### src/rtl/tc_reg_arb_pkg.sv
// Shared definitions for the register-bus arbiter: requester count, address
// width, round-robin pointer type and a one-hot to index helper.
package tc_reg_arb_pkg;

  localparam int NUM_REQ = 4;
  localparam int ADDR_W  = 3;
  localparam int PTR_W   = $clog2(NUM_REQ);

  // Index of the most recently granted requester; the search starts one past it.
  typedef logic [PTR_W-1:0] rr_ptr_t;

  // Resetting to the last index makes requester 0 the first candidate.
  localparam rr_ptr_t PTR_RESET = rr_ptr_t'(NUM_REQ - 1);

  function automatic rr_ptr_t onehot_to_idx(input logic [NUM_REQ-1:0] oh);
    rr_ptr_t idx;
    idx = '0;
    for (int i = 0; i < NUM_REQ; i++) begin
      if (oh[i]) idx = rr_ptr_t'(i);
    end
    return idx;
  endfunction

endpackage

### src/rtl/tc_rr_pick.sv
// Round-robin one-hot picker: scans the request mask starting at the entry
// after ptr and returns the first set bit as a one-hot winner.
module tc_rr_pick
  import tc_reg_arb_pkg::*;
(
  input  logic [NUM_REQ-1:0] req_mask,
  input  rr_ptr_t            ptr,
  output logic [NUM_REQ-1:0] winner
);

  rr_ptr_t idx;
  logic    found;

  // NOTE: every output of this block is assigned a default before the loop,
  // so no path leaves a value held and no latch is inferred.
  always_comb begin
    winner = '0;
    found  = 1'b0;
    idx    = '0;
    for (int k = 1; k <= NUM_REQ; k++) begin
      idx = ptr + rr_ptr_t'(k);
      if (!found && req_mask[idx]) begin
        winner[idx] = 1'b1;
        found       = 1'b1;
      end
    end
  end

endmodule

### src/rtl/tc_reg_bus_arbiter.sv
// Four-requester round-robin arbiter in front of a small register file.
// Optional macro TC_REG_ARB_LOCK_EN adds a per-requester lock input.
module tc_reg_bus_arbiter
  import tc_reg_arb_pkg::*;
#(
  parameter int BIT_WIDTH = 8,
  parameter int NUM_REGS  = 8,
  parameter int UUID      = 0,
  parameter     NAME      = ""
) (
  input  logic                         clk,
  input  logic                         rst,
  input  logic [NUM_REQ-1:0]           req,
  input  logic [NUM_REQ-1:0]           we,
  input  logic [NUM_REQ*ADDR_W-1:0]    addr,
  input  logic [NUM_REQ*BIT_WIDTH-1:0] wdata,
`ifdef TC_REG_ARB_LOCK_EN
  input  logic [NUM_REQ-1:0]           lock,
`endif
  output logic [NUM_REQ-1:0]           gnt,
  output logic [NUM_REQ-1:0]           rvalid,
  output logic [BIT_WIDTH-1:0]         rdata,
  output logic                         busy
);

  logic [NUM_REQ-1:0]   gnt_q, gnt_d;
  logic [NUM_REQ-1:0]   rvalid_q, rvalid_d;
  logic [BIT_WIDTH-1:0] rdata_q, rdata_d;
  rr_ptr_t              ptr_q, ptr_d;
  logic [BIT_WIDTH-1:0] regs_q [NUM_REGS];
  logic [BIT_WIDTH-1:0] regs_d [NUM_REGS];

  logic [NUM_REQ-1:0]   pick;
  logic                 hold;
  rr_ptr_t              sel;
  logic                 acc_we;
  logic [ADDR_W-1:0]    acc_addr;
  logic [BIT_WIDTH-1:0] acc_wdata;

  // The requester holding the grant is masked out so a held req is not served twice.
  tc_rr_pick u_pick (
    .req_mask (req & ~gnt_q),
    .ptr      (ptr_q),
    .winner   (pick)
  );

`ifdef TC_REG_ARB_LOCK_EN
  assign hold = |(gnt_q & lock);
`else
  assign hold = 1'b0;
`endif

  always_comb begin
    gnt_d = hold ? gnt_q : pick;
    ptr_d = ptr_q;
    if (|gnt_d) ptr_d = onehot_to_idx(gnt_d);
  end

  // Operands of the access performed at the edge that closes the grant cycle.
  assign sel       = onehot_to_idx(gnt_q);
  assign acc_we    = we[sel];
  assign acc_addr  = addr[int'(sel)*ADDR_W +: ADDR_W];
  assign acc_wdata = wdata[int'(sel)*BIT_WIDTH +: BIT_WIDTH];

  // Addresses at or above NUM_REGS match no entry: saves drop, loads read zero.
  always_comb begin
    regs_d   = regs_q;
    rvalid_d = '0;
    rdata_d  = '0;
    if (|gnt_q) begin
      for (int r = 0; r < NUM_REGS; r++) begin
        if (acc_addr == ADDR_W'(r)) begin
          if (acc_we) regs_d[r] = acc_wdata;
          else        rdata_d   = regs_q[r];
        end
      end
      if (!acc_we) rvalid_d = gnt_q;
    end
  end

  // NOTE: state is updated with non-blocking assignments so every flop samples
  // the pre-edge values regardless of statement order.
  always_ff @(posedge clk) begin
    if (rst) begin
      gnt_q    <= '0;
      rvalid_q <= '0;
      rdata_q  <= '0;
      ptr_q    <= PTR_RESET;
      // NOTE: the register file must read zero after reset, so unlike a plain
      // RAM it is cleared entry by entry here.
      for (int r = 0; r < NUM_REGS; r++) regs_q[r] <= '0;
    end else begin
      gnt_q    <= gnt_d;
      rvalid_q <= rvalid_d;
      rdata_q  <= rdata_d;
      ptr_q    <= ptr_d;
      regs_q   <= regs_d;
    end
  end

  assign gnt    = gnt_q;
  assign rvalid = rvalid_q;
  assign rdata  = rdata_q;
  assign busy   = |gnt_q;

endmodule
### config.mk
export PLATFORM = ihp-sg13g2
export DESIGN_NAME = tc_reg_bus_arbiter
export DESIGN_NICKNAME = d
export VERILOG_FILES = /design/src/rtl/tc_reg_arb_pkg.sv /design/src/rtl/tc_rr_pick.sv /design/src/rtl/tc_reg_bus_arbiter.sv
export SDC_FILE = /design/constraint.sdc
export NUM_CORES = 1
export LEC_CHECK = 0
export CAP_MARGIN = 0
export CORE_MARGIN = 18
export CORE_UTILIZATION = 65
export CTS_BUF_LIST = sg13g2_buf_4 sg13g2_buf_8
export CTS_CLUSTER_DIAMETER = 200
export DETAILED_ROUTE_END_ITERATION = 10
export DONT_BUFFER_PORTS = 1
export GPL_ROUTABILITY_DRIVEN = 0
export PLACE_DENSITY_LB_ADDON = 0.2
export SLEW_MARGIN = 20
export SYNTH_ARGS = -nofsm -noshare
export SYNTH_HDL_FRONTEND = slang
export SYNTH_SLANG_ARGS = --single-unit
export TNS_END_PERCENT = 1
### constraint.sdc
create_clock -name clk -period 3.9 [get_ports clk]
set_input_delay 0.585 -clock clk [delete_from_list [all_inputs] [get_ports clk]]
set_output_delay 0.585 -clock clk [all_outputs]
set_load 0.02 [all_outputs]
Yosys cells after proc, flatten, opt, wreduce, memory -nomap -nowiden --
Cells that the tools add are included.
Storage, ports and cells: input bits 54, output and inout port bits 17, register bits 82
Cells by class: bitwise operators 6, shift-type cells 2, reductions and logical operators 23, $lt $le $gt $ge 9, multiplexer cells 48, $mul 1, equality and inequality tests 7, $add $sub $neg 3
Operator list (number):
- two-way mux 8 bit | 17
- indexed part select 32 x 6 -> 8 bit | 1
- AND reduction 3 bit | 8
- two-way mux 4 bit | 4
- < comparator 2 x 3 -> 1 bit (second input constant) | 5
- two-way mux 1 bit | 14
- == test 3 bit (second input constant) | 4
- bitwise OR 4 bit | 3
- indexed part select 12 x 5 -> 3 bit | 1
- binary-select mux 1 bit (select 2 bit) | 5
- demux 1 bit (select 2 bit) | 4
- >= comparator 2 x 1 -> 1 bit (second input constant) | 4
- two-way mux 2 bit | 4
- OR reduction 4 bit | 2
- logical AND 1 bit | 7
- == test 3 x 2 -> 1 bit (second input constant) | 2
- adder 2 bit (second input constant) | 2
- bitwise AND 4 bit | 1
- multiplier 2 x 2 -> 4 bit (second input constant) | 1
- NOT 4 bit | 1
- == test 3 x 1 -> 1 bit (second input constant) | 1
- zero test 1 bit | 3
- zero test 3 bit | 1
- OR reduction 3 bit | 1
- 3 further kinds | 3

Longest topological paths before layout --
Gate-level depths: netlist (run 1).
word-level depth 22, gate-level depth with buffers 11, gate-level depth less buffers 6

Cells and area by module --
Synthesis (run 1) repeated with hierarchy kept, for this count alone.
Unflattened totals: cell total of the unflattened synthesis 516, area total of the unflattened synthesis 8701.6 µm²
By module, submodules not included:
- tc_reg_bus_arbiter | area each 8511.1 µm², seq. area each 4017.1 µm², times used 1, cells each 495
- tc_rr_pick | area each 190.5 µm², seq. area each 0.0 µm², times used 1, cells each 21

Least setup slack after synthesis (run 1) --
OpenSTA, ideal clock, no wires.
path kind input -> register, start input port addr[0], end register rdata_q[7] (netlist: rdata[7]), stages on the path 8, arrival 1.530 ns, path slack 2.245 ns, path buffers 3, path through mux2_1 -> buf_4 -> a221oi_1 -> buf_2 -> buf_2 -> mux4_1 -> nand2_1 -> a21oi_1
Between the ends: cells in the longest elaborated chain, start to end 18
Ends and longest elaborated chain:
- start: declaration | RTL line tc_reg_bus_arbiter.sv:15 | input logic [NUM_REQ*ADDR_W-1:0] addr,
- indexed part select 12 x 5 -> 3 bit (*) | RTL line tc_reg_bus_arbiter.sv:62 | assign acc_addr = addr[int'(sel)*ADDR_W +: ADDR_W];
- zero test 3 bit | RTL line tc_reg_bus_arbiter.sv:72 | if (acc_addr == ADDR_W'(r)) begin
- two-way mux 8 bit | RTL line tc_reg_bus_arbiter.sv:72
- two-way mux 8 bit | RTL line tc_reg_bus_arbiter.sv:73 | if (acc_we) regs_d[r] = acc_wdata;
- two-way mux 8 bit | RTL line tc_reg_bus_arbiter.sv:72
- two-way mux 8 bit | RTL line tc_reg_bus_arbiter.sv:73
- two-way mux 8 bit | RTL line tc_reg_bus_arbiter.sv:72
- two-way mux 8 bit | RTL line tc_reg_bus_arbiter.sv:73
- (+2 left out)
- two-way mux 8 bit | RTL line tc_reg_bus_arbiter.sv:73
- two-way mux 8 bit | RTL line tc_reg_bus_arbiter.sv:72
- two-way mux 8 bit | RTL line tc_reg_bus_arbiter.sv:73
- two-way mux 8 bit | RTL line tc_reg_bus_arbiter.sv:72
- two-way mux 8 bit | RTL line tc_reg_bus_arbiter.sv:73
- two-way mux 8 bit | RTL line tc_reg_bus_arbiter.sv:72
- two-way mux 8 bit | RTL line tc_reg_bus_arbiter.sv:73
- two-way mux 8 bit (*) | RTL line tc_reg_bus_arbiter.sv:72
- end signal: assignment | RTL line tc_reg_bus_arbiter.sv:95 | rdata_q <= rdata_d;
- end: declaration | RTL line tc_reg_bus_arbiter.sv:28 | logic [BIT_WIDTH-1:0] rdata_q, rdata_d;
Every way passes the cells marked *; elsewhere a longest branch is shown, timed or not. The select of a mux whose other input is x is not followed. A chain may end at the register's enable or synchronous reset.

Worst setup path in the final report (run 1) --
start register gnt_q[3] (netlist: gnt[3]), end register regs_q[8] (netlist bit)
Between the ends: cells in the longest elaborated chain, start to end 5
Ends and longest elaborated chain:
- start: declaration | RTL line tc_reg_bus_arbiter.sv:26 | logic [NUM_REQ-1:0] gnt_q, gnt_d;
- start signal: assignment | RTL line tc_reg_bus_arbiter.sv:93 | gnt_q <= gnt_d;
- two-way mux 2 bit | RTL line tc_reg_arb_pkg.sv:19 | if (oh[i]) idx = rr_ptr_t'(i);
- multiplier 2 x 2 -> 4 bit | RTL line tc_reg_bus_arbiter.sv:62
- indexed part select 12 x 5 -> 3 bit | RTL line tc_reg_bus_arbiter.sv:62
- == test 3 bit | RTL line tc_reg_bus_arbiter.sv:72
- AND reduction 3 bit (no source line)
- end signal: assignment | RTL line tc_reg_bus_arbiter.sv:97 | regs_q <= regs_d;
- end: declaration | RTL line tc_reg_bus_arbiter.sv:30 | logic [BIT_WIDTH-1:0] regs_q [NUM_REGS];
Parallel ways exist; a longest one is shown, timed or not. The select of a mux whose other input is x is not followed.

==> impl_results.md, run 1 <==
- Status: complete, but fails checks
- Failing checks: fanout limit
- Worst slew pin tran: between 0.6 and 0.7 ns
- Port Buf Inserts: 0
- Vias: ~4000
- Clock Path Buffers: 2
- Critical path data required time: 4.13 ns
- Setup TNS: 0 ns
- Worst min path class: reg -> reg
- Vias in the first global route: 4045
- DRT iter0 DRCs: ~250
- Initial antenna violation count: 0
- Worst setup EP type: flop
- Post-layout util: approximately 73%
- Grt total ovfl: 0
- Die Wd: around 150 um
- Global Route Usage Sum: a little over a tenth
- Tcrit/Tclk final: a little over 60%
- Max-fanout violation count: 1
- Global-route wire length before repair: approximately 27 mm
- Setup repair after global routing missed its margin: false
- Final hold vios: 0
- Filler Cell Count: 580
- Via/cell ratio: between 6 and 7
- Setup CP Type: reg -> reg
- Syn Inst Count: approximately 550
- Syn. warnings: 1
- Mapped cell area: approximately 8900 um^2
- Max transition margin: between 70 and 80%
- TritonRoute pass-1 iters: 4
- ANT nets after route: 0
- Root Buffer Master: buf_4
- Final #Nets: 684
- Gates resized, CTS repair: 0
- Worst-path fanout max: 8
- Worst EP arrival: 2.65 ns
- Tap cells: 0
- Total CTS buffers: 17
- Final wirelength: 17.3 mm
- Crit-path max cell delay: about 0.47 ns
- N_diodes: 0
- CTS tree: built
- Distinct cells, synth: 32
- Clock skew: around 0.0034 ns
- Critical Path Start Type: flop
- DR WL/cell: between 20 and 30 um
- Most frequent cells in the layout: nor2_1, dfrbpq_1, tiehi
- Syn Area/Cell: between 15 and 20 um^2
- CP Buf/Inv Count: 4
- Critical path, cell by cell: buf_1, nor2_2, buf_1, a221oi_1, buf_1, buf_1, nand3_1, nor2_1, nor3_2
- Clock Latency Late Sink: between 0.3 and 0.4 ns
- Die Y: 153 um
- Largest net degree at the start of global routing: 73
- H-tree depth: 4
- Clock Sinks: slightly above 80
- Area growth syn-to-layout: 8.55%
- Hold Buf Count CTS: 0
- Final-report max-slew violation count: 0
- Seq/Total Area, Yosys: between 40% and 50%
- #FFs+latches synth: 82
- Reg clk slew, reported paths: ~0.04 ns
- Min cycle time layout: roughly 2.4 ns
- Lkg Pwr: 270 nW
- Core ar.: roughly 13000 um^2
- Initial cell density of the core: 67.2%
- DPL Wire Length: between 10 and 15 mm
- Die ar.: 23300 um^2
- Max Fclk: 413 MHz
- Ports: 71
- Worst path most repeated cell: buf_1
- Commonest non-fill, non-tap cell in the layout: nor2_1
- Peak supply drop: ~2100 uV
- Setup bufs post-CTS: 0
- Fraction of layout cells with a size suffix above 1: approximately 8.1%
- Remaining DRCs: 0
- Num rows: 30
- MaxCap Viol Count: 0
- CP top delay family: buffers and inverters
- Slowest cell on crit path: nand3_1
- Final setup viols: 0
- PwrDens: approximately 220 nW/um^2
synthesized netlist by cell type:
library cell / n / area [um^2]
inv_1: 11 / 59.9
and3_1: 1 / 12.7
tiehi: 1 / 7.26
buf_8: 3 / 70.8
mux2_1: 19 / 345
nor3_2: 26 / 425
nand2_2: 1 / 10.9
a21o_1: 3 / 38.1
or2_1: 3 / 27.2
and4_1: 1 / 14.5
nand2b_1: 29 / 263
dfrbpq_1: 82 / 4020
nand3b_1: 3 / 38.1
nor4_1: 2 / 21.8
a21oi_1: 26 / 236
buf_2: 14 / 127
nor2b_1: 21 / 191
buf_4: 7 / 102
nand4_1: 5 / 54.4
nor2b_2: 1 / 12.7
mux4_1: 10 / 381
nand2_1: 42 / 305
buf_1: 28 / 203
nor3_1: 32 / 290
a221oi_1: 9 / 131
nor2_1: 107 / 777
and2_1: 7 / 63.5
nor4_2: 6 / 131
a22oi_1: 4 / 43.4
nand3_1: 16 / 145
nor2_2: 1 / 10.9
o21ai_1: 33 / 299
flip-flops by register name, summed over array words and instances (netlist names):
register / cells
rdata: 8
regs_q: 64
gnt: 4
rvalid: 4
ptr_q: 2
per-stage QoR:
step / cells / setup WS (ns) / total power [mW] / instance area (um^2) / hold slack, ns
2_1_floorplan: 635 / 2.25 / 1.50 / 9440 / 0.277
3_3_place_gp: 611 / 1.60 / 1.53 / 9140 / 0.286
3_5_place_dp: 611 / 1.49 / 1.54 / 9140 / 0.293
4_1_cts: 642 / 1.47 / 2.09 / 9610 / 0.304
5_1_grt: 642 / 1.32 / 2.16 / 9610 / 0.316
6_report: 642 / 1.48 / 2.09 / 9610 / 0.301
per-layer routing:
layer   global-route usage [%]  vias up  wire length (um)
Metal3                    16.1      155              7740
Metal5                       0        -                35
Metal1                       -     2036                 -
Metal2                    26.6     1825              8500
Metal4                   0.334        5               984
power breakdown:
group	internal [mW]	switching [mW]	total (mW)
Sequential	1.20	0.0232	1.22
Clock	0.320	0.232	0.553
Combinational	0.127	0.189	0.316
final timing paths:
kind / endpoint / slack [ns] / start / depth (start not counted)
max: regs_q[8] / 1.48 / gnt[3] / 9
min: regs_q[25] / 0.30 / regs_q[25] / 2
max reg2reg: regs_q[8] / 1.48 / gnt[3] / 9
min reg2reg: regs_q[25] / 0.30 / regs_q[25] / 2
final cells by class:
class	instances	area [um^2]	share of cell area, %
multi-input cells	408	4270	44.4
flip-flops and latches	82	4020	41.8
tie cells	82	595	6.19
clock buffers	17	392	4.08
repair buffers	28	203	2.11
clock inverters	14	76.2	0.793
inverters	11	59.9	0.623
worst register-to-register path: stages, from the launching register on:
cell and delay [ns]:
dfrbpq_1 0.25, buf_1 0.24, nor2_2 0.14, buf_1 0.16, a221oi_1 0.28, buf_1 0.24, buf_1 0.31, nand3_1 0.47
nor2_1 0.17, nor3_2 0.06
cell families (layout without fill, tap and decap cells):
group	Yosys count	in the layout	synth area share (%)
other	1	82	0.0820
AO/OA/AOI/OAI	75	75	8.44
buffers and inverters	63	70	6.35
multiplexers	29	29	8.20
flip-flops	82	82	45.4
AND/OR/NAND/NOR	304	304	31.5
Note: power is estimated with default switching activity, not from simulation.
==> run 2: changes to the inputs <==
--- a/config.mk
+++ b/config.mk
@@ -5,9 +5,10 @@
 export SDC_FILE = /design/constraint.sdc
 export NUM_CORES = 1
 export LEC_CHECK = 0
+export ABC_AREA = 1
 export CAP_MARGIN = 0
 export CORE_MARGIN = 18
-export CORE_UTILIZATION = 65
+export CORE_UTILIZATION = 58
 export CTS_BUF_LIST = sg13g2_buf_4 sg13g2_buf_8
 export CTS_CLUSTER_DIAMETER = 200
 export DETAILED_ROUTE_END_ITERATION = 10
==> constraint.sdc (replaced) <==
create_clock -name clk -period 2.04 [get_ports clk]
set_input_delay 0.306 -clock clk [delete_from_list [all_inputs] [get_ports clk]]
set_output_delay 0.306 -clock clk [all_outputs]
set_load 0.02 [all_outputs]
==> run 2 against run 1 <==
The flow still finishes with violations (fanout limit). Clock skew is 0.0042 ns higher. Register-to-register slack worse by 1.3 ns. Worst setup slack worse by 1.3 ns. Die area is 2.5% higher. Area after synthesis is 7.9% lower. Via count is 4.4% higher. Design area is 3.9% lower. Fmax is 30% higher. Hold slack worse by 0.26 ns. Sequential power is 140% higher.
==> impl_results.md, run 2 <==
- Status: complete, but fails checks
- Failing checks: fanout limit
- Dpl cell area: 8770 um^2 (-4.1%)
- CP Buf/Inv Count: 3 (-1)
- Yosys top cell area share: 49.3% (+3.9 points)
- Max-fanout violation count: 1 (unchanged)
- Tcrit/Tclk final: 91.5% (+29 points)
- Worst slew pin tran: 0.479 ns (-0.125 ns)
- Max Fclk: 536 MHz (+30%)
- Largest Register: regs_q
- Distinct cells, synth: 25 (-22%)
- Area contributors post-synth: dfrbpq_1, o21ai_1, a21oi_1
- Tap cells: 0 (unchanged)
- Count leader, synth: o21ai_1
- Clock Sinks: 82 (unchanged)
- Vias in the first global route: 4085 (+0.99%)
- Final setup viols: 0 (unchanged)
- Largest net degree at the start of global routing: 17 (-77%)
- Reg clk slew, reported paths: 0.04 ns (about the same)
- Fraction of layout cells with a size suffix above 1: 7.41% (-0.69 points)
- N_diodes: 0 (unchanged)
- Max FFs per register: 64 (unchanged)
- Clock Path Buffers: 2 (unchanged)
- Max transition margin: 80.9% (+5.0 points)
- #FFs+latches synth: 82 (unchanged)
- Metal2 Resource Use GR: 28.1% (+1.6 points)
- Total CTS buffers: 17 (unchanged)
- Final-report max-slew violation count: 0 (unchanged)
- Mapped cell area: 8150 um^2 (-7.9%)
- Remaining DRCs: 0 (unchanged)
- Root Buffer Master: buf_4
- Metal3 Usage GRT: 12.8% (-3.3 points)
- Min cycle time layout: 1.87 ns (-0.557 ns)
- H-tree depth: 4 (unchanged)
- Global Route Usage Sum: 9.81% (-0.60 points)
- Setup CP Type: reg -> reg
- Lkg Pwr: 322 nW (+19%)
- Most frequent cells in the layout: o21ai_1, a21oi_1, inv_1
- ANT nets after route: 0 (unchanged)
- DR WL/cell: 23.4 um (-13%)
- Setup bufs post-CTS: 0 (unchanged)
- Filler Cell Count: 714 (+23%)
- Critical Path Source: gnt[2]
- Area growth syn-to-layout: 13.2%
- Grt total ovfl: 0 (unchanged)
- Worst-path fanout max: 8 (unchanged)
- Syn Area/Cell: 14.1 um^2 (-12%)
- Setup repair after global routing missed its margin: false
- Setup TNS: 0 ns (unchanged)
- Critical path, cell by cell: inv_8, nand2_1, buf_2, a21oi_1, o21ai_1, a21oi_2, nand2_2, nor2b_1, buf_1, o21ai_1, a21oi_1
- Via/cell ratio: 5.98 (-4.5%)
- CTS tree: built
- Worst hold start: rst
- Final instance area: 9230 um^2 (-3.9%)
- Reg2reg start: gnt[2]
- PwrDens: 673 nW/um^2 (+210%)
- Prevailing post-synth register cell: dfrbpq_1
- Syn Inst Count: 578 (+4.3%)
- Ports: 71 (unchanged)
- Most used routing layer: Metal2
- Global-route wire length before repair: 26.5 mm (-3.5%)
- Clock Latency Late Sink: 0.34 ns (about the same)
- Initial cell density of the core: 58.9% (-8.3 points)
- Critical Path Start Type: flop
- Hold Buf Count CTS: 0 (unchanged)
- Die Wd: 155 um (+1.2%)
- Final hold vios: 0 (unchanged)
- Peak supply drop: 15100 uV (+620%)
- Final wirelength: 16.4 mm (-4.8%)
- CP top delay family: compound AO/OA/AOI/OAI gates
- Clock skew: 0.00762 ns (+0.00419 ns)
- Initial antenna violation count: 0 (unchanged)
- Critical path data required time: 2.25 ns (-1.88 ns)
- Yosys top cell by area: dfrbpq_1
- TritonRoute pass-1 iters: 4 (unchanged)
- DRT iter0 DRCs: 331 (+35%)
- Port Buf Inserts: 0 (unchanged)
- Worst EP arrival: 2.08 ns (-0.57 ns)
- Num rows: 31 (+3.3%)
- Commonest non-fill, non-tap cell in the layout: o21ai_1
- Gates resized, CTS repair: 0 (unchanged)
- Slowest cell on crit path: dfrbpq_1
- Seq/Total Area, Yosys: 49.3% (+3.9 points)
- Multi-input logic area: 3320 um^2 (-22%)
- Syn. warnings: 1 (unchanged)
- Final #Nets: 744 (+8.8%)
- Die ar.: 23900 um^2 (+2.5%)
- Crit-path max cell delay: 0.29 ns (-0.18 ns)
- Synth cell count leaders: o21ai_1, a21oi_1, dfrbpq_1
- Die Y: 155 um (+1.2%)
- Worst min path class: in -> reg
- Sequential Area: 4020 um^2 (unchanged)
- GRT Metal4 Usage: 0.232% (-0.10 points)
- Core ar.: 13800 um^2 (+5.0%)
- Vias: 4197 (+4.4%)
- MaxCap Viol Count: 0 (unchanged)
- Worst setup EP type: flop
- DPL Wire Length: 13.1 mm (-1.6%)
-- run 2: cell types whose count changed in the layout (fill, tap and decap cells not counted), moves of 19 or more --
cell / previous run / this run
nor2_1: 107 / 29
o21ai_1: 33 / 108
a21oi_1: 26 / 88
inv_1: 25 / 85
nand2_1: 42 / 79
nand2b_1: 29 / 1
nor3_1: 32 / 6
nor3_2: 26 / 0
mux2_1: 19 / 0
-- run 2: cells by family after synthesis --
group / share of synthesized area (%)
AO/OA/AOI/OAI: 23.8
buffers and inverters: 9.88
flip-flops: 49.3
other: 0.0890
AND/OR/NAND/NOR: 16.9
-- run 2: layout make-up --
type                            instances  share of cell area, %
Inverter                               85                   5.56
Tie cell                               82                   6.45
Timing Repair Buffer                   43                   3.42
Sequential cell                        82                   43.5
Clock inverter                         14                  0.825
Multi-Input combinational cell        379                   36.0
Clock buffer                           17                   4.24
-- run 2: final timing paths --
kind / to / slack [ns] / cells after the start
max: regs_q[40] / 0.17 / 11
min: gnt[1] / 0.04 / 1
max reg2reg: regs_q[40] / 0.17 / 11
min reg2reg: regs_q[57] / 0.29 / 2
-- run 2: power by group --
| group | internal (mW) | switching (mW) |
|---|---|---|
| clock | 0.612 | 0.436 |
| sequential | 2.75 | 0.168 |
| combinational | 0.620 | 1.63 |
-- run 2: metrics by stage --
| stage | util (%) | total power [mW] | std cells | hold slack (ns) | setup WS [ns] |
|---|---|---|---|---|---|
| 2_1_floorplan | - | 4.58 | 659 | 0.266 | 0.623 |
| 3_3_place_gp | 63.3 | 5.09 | 671 | 0.275 | 0.317 |
| 3_5_place_dp | 63.3 | 5.17 | 671 | 0.278 | 0.209 |
| 4_1_cts | 66.7 | 6.22 | 702 | 0.0224 | 0.180 |
| 5_1_grt | 66.7 | 6.63 | 702 | 0.0152 | 0.0424 |
| 6_report | 66.7 | 6.22 | 702 | 0.0390 | 0.173 |
-- run 2: worst reg2reg max path, stage delays in order, from the launching register on --
cell,delay (ns)
dfrbpq_1,0.29
inv_8,0.06
nand2_1,0.17
buf_2,0.16
a21oi_1,0.10
o21ai_1,0.11
a21oi_2,0.16
nand2_2,0.16
nor2b_1,0.18
buf_1,0.19
o21ai_1,0.08
a21oi_1,0.08
-- run 2: routing by layer --
metal   up-vias  routed length, um
Metal5        -                 24
Metal4        4                913
Metal3      179               5930
Metal2     1890               9560
Metal1     2124                  -
==> run 3: changes to the inputs <==
--- a/config.mk
+++ b/config.mk
@@ -6,7 +6,7 @@
 export NUM_CORES = 1
 export LEC_CHECK = 0
 export ABC_AREA = 1
-export CAP_MARGIN = 0
+export CAP_MARGIN = 20
 export CORE_MARGIN = 18
 export CORE_UTILIZATION = 58
 export CTS_BUF_LIST = sg13g2_buf_4 sg13g2_buf_8
@@ -15,6 +15,7 @@
 export DONT_BUFFER_PORTS = 1
 export GPL_ROUTABILITY_DRIVEN = 0
 export PLACE_DENSITY_LB_ADDON = 0.2
+export REMOVE_ABC_BUFFERS = 1
 export SLEW_MARGIN = 20
 export SYNTH_ARGS = -nofsm -noshare
 export SYNTH_HDL_FRONTEND = slang
==> run 3 against run 2 <==
The flow still finishes with violations (fanout limit). Register-to-register slack gained 0.04 ns. Combinational power is 2% higher. Critical endpoint is now regs_q[50]. First-iteration DRC count increased by 17%. Largest cell class unchanged. Worst setup slack gained 0.039 ns. Clock-buffer cell count stayed put. Via count increased by 1.7%.
==> impl_results.md, run 3 (synthesis results as in run 2) <==
- Reg2reg start: gnt[3]
- Vias: 4267 (+1.7%)
- Via/cell ratio: 6.02 (+0.66%)
- Peak supply drop: 8040 uV (-47%)
- Critical path, cell by cell: inv_2, nand2_1, buf_1, a21oi_1, o21ai_1, nand2_1, nor2_2, nor2b_2, inv_2, buf_1, o21ai_1, a21oi_1
- Area growth syn-to-layout: 14.0%
- CP top delay family: simple AND/OR/NAND/NOR gates
- Post-layout util: 67.2% (+0.45 points)
- Sequential Area: 4020 um^2 (about the same)
- Setup TNS: 0 ns (unchanged)
- Final-report max-slew violation count: 0 (unchanged)
- Max-fanout violation count: 1 (unchanged)
- Global-route wire length before repair: 26.7 mm (+0.92%)
- Dpl cells: 674 (+0.45%)
- Non-Filler Instances: 709 (+1.0%)
- Initial cell density of the core: 58.9% (unchanged)
- Reg clk slew, reported paths: 0.04 ns (about the same)
- Root Buffer Master: buf_4
- H-tree depth: 4 (unchanged)
- Critical path data required time: 2.25 ns (about the same)
- CTS tree: built
- Initial antenna violation count: 0 (unchanged)
- Worst EP arrival: 2.03 ns (-0.05 ns)
- PwrDens: 676 nW/um^2 (+0.34%)
- Filler Cell Count: 722 (+1.1%)
- Die Wd: 155 um (unchanged)
- Worst setup EP type: flop
- Port Buf Inserts: 0 (unchanged)
- Slowest cell on crit path: dfrbpq_2
- Tap cells: 0 (unchanged)
- Core ar.: 13800 um^2 (unchanged)
- Min cycle time layout: 1.83 ns (-0.0392 ns)
- FF-to-FF End: regs_q[50]
- Crit-path max cell delay: 0.25 ns (-0.04 ns)
- Worst min path class: in -> reg
- Max Fclk: 547 MHz (+2.1%)
- Ports: 71 (unchanged)
- Failing checks: fanout limit
- Critical Path Source: gnt[3]
- Pwr Total: 6.28 mW (+1.0%)
- N_diodes: 0 (unchanged)
- Die Y: 155 um (unchanged)
- Setup CP Type: reg -> reg
- Setup repair after global routing missed its margin: false
- Tcrit/Tclk final: 89.6% (-1.9 points)
- Fraction of layout cells with a size suffix above 1: 7.48% (+0.068 points)
- Worst slew pin tran: 0.479 ns (+0.000741 ns)
- Grt total ovfl: 0 (unchanged)
- Largest Register: regs_q
- Status: complete, but fails checks
- Lkg Pwr: 322 nW (-0.13%)
- Max transition margin: 80.9% (about the same)
- DR WL/cell: 24.1 um (+2.8%)
- DPL Wire Length: 13.4 mm (+2.9%)
- Commonest non-fill, non-tap cell in the layout: o21ai_1
- Final hold vios: 0 (unchanged)
- TritonRoute pass-1 iters: 4 (unchanged)
- DRT iter0 DRCs: 386 (+17%)
- Largest net degree at the start of global routing: 17 (unchanged)
- Remaining DRCs: 0 (unchanged)
- Final wirelength: 17.1 mm (+3.8%)
- Worst hold start: rst
- Max FFs per register: 64 (unchanged)
- Reg2Reg Setup Slack: 0.21 ns (+0.04 ns)
- ANT nets after route: 0 (unchanged)
- Vias in the first global route: 4085 (unchanged)
- CP Buf/Inv Count: 4 (+1)
- Num rows: 31 (unchanged)
- Worst-path fanout max: 8 (unchanged)
- Clock skew: 0.00454 ns (-0.00308 ns)
- Reg2Reg Depth: 12 (+1)
- Most frequent cells in the layout: o21ai_1, a21oi_1, inv_1
- Final #Nets: 751 (+0.94%)
- Final setup viols: 0 (unchanged)
- Clock Latency Late Sink: 0.34 ns (about the same)
- Total CTS buffers: 17 (unchanged)
- Clock Path Buffers: 2 (unchanged)
- WHS: 0.0269 ns (-0.0121 ns)
- MaxCap Viol Count: 0 (unchanged)
- Worst setup endpoint: regs_q[50]
- Stages on the worst setup path: 12 (+1)
- Global Route Usage Sum: 10.0% (+0.23 points)
- Die ar.: 23900 um^2 (unchanged)
- Multi-input logic area: 3320 um^2 (unchanged)
- Clock Sinks: 82 (unchanged)
- Critical Path Start Type: flop
==> run 3: worst register-to-register path: cells and delay by family, from the launching register on <==
kind / cells / stage delay (ns)
and+or+nand+nor: 4 / 0.64
buffers and inverters: 4 / 0.50
AOI/OAI and AO/OA: 4 / 0.32
DFF: 1 / 0.25
==> run 3: how the worst min path moves through the flow <==
stage / end / depth (start not counted)
CTS: gnt[0] / 1
global placement: regs_q[36] / 2
detailed placement: regs_q[38] / 2
global route: gnt[1] / 1
finish: gnt[1] / 1
floorplan: regs_q[1] / 2
==> run 3: metrics by stage <==
step / setup slack (ns) / cell area, um^2
floorplan: 0.276 / 8450
global placement: 0.242 / 8790
detailed placement: 0.186 / 8790
CTS: 0.167 / 9250
global route: 0.0397 / 9300
finish: 0.212 / 9300
==> run 3: cell type report <==
type | count | area share [%]
multi-input combinational | 379 | 35.8
clock inverter | 14 | 0.820
tie | 82 | 6.40
sequential | 82 | 43.3
inverter | 85 | 5.52
timing repair buffer | 50 | 4.02
clock buffer | 17 | 4.22
==> run 3: repair_timing <==
action	4_1_cts	5_1_grt
endpoints found under the setup margin	0	8
setup buffers	0	3
gates resized for setup	0	2
hold endpoints to repair	0	1
hold buffers	0	1
==> run 3: power by group <==
part / switching [mW] / internal, mW
combinational: 1.67 / 0.635
sequential: 0.170 / 2.75
clock: 0.444 / 0.612
==> run 3: layer usage <==
| layer | part of all wire, % | global-route usage (%) | routed length, um |
|---|---|---|---|
| Metal5 | 0.059 | 0 | 10 |
| Metal3 | 39 | 13.9 | 6700 |
| Metal2 | 53 | 27.4 | 8970 |
| Metal4 | 8.1 | 0.540 | 1380 |
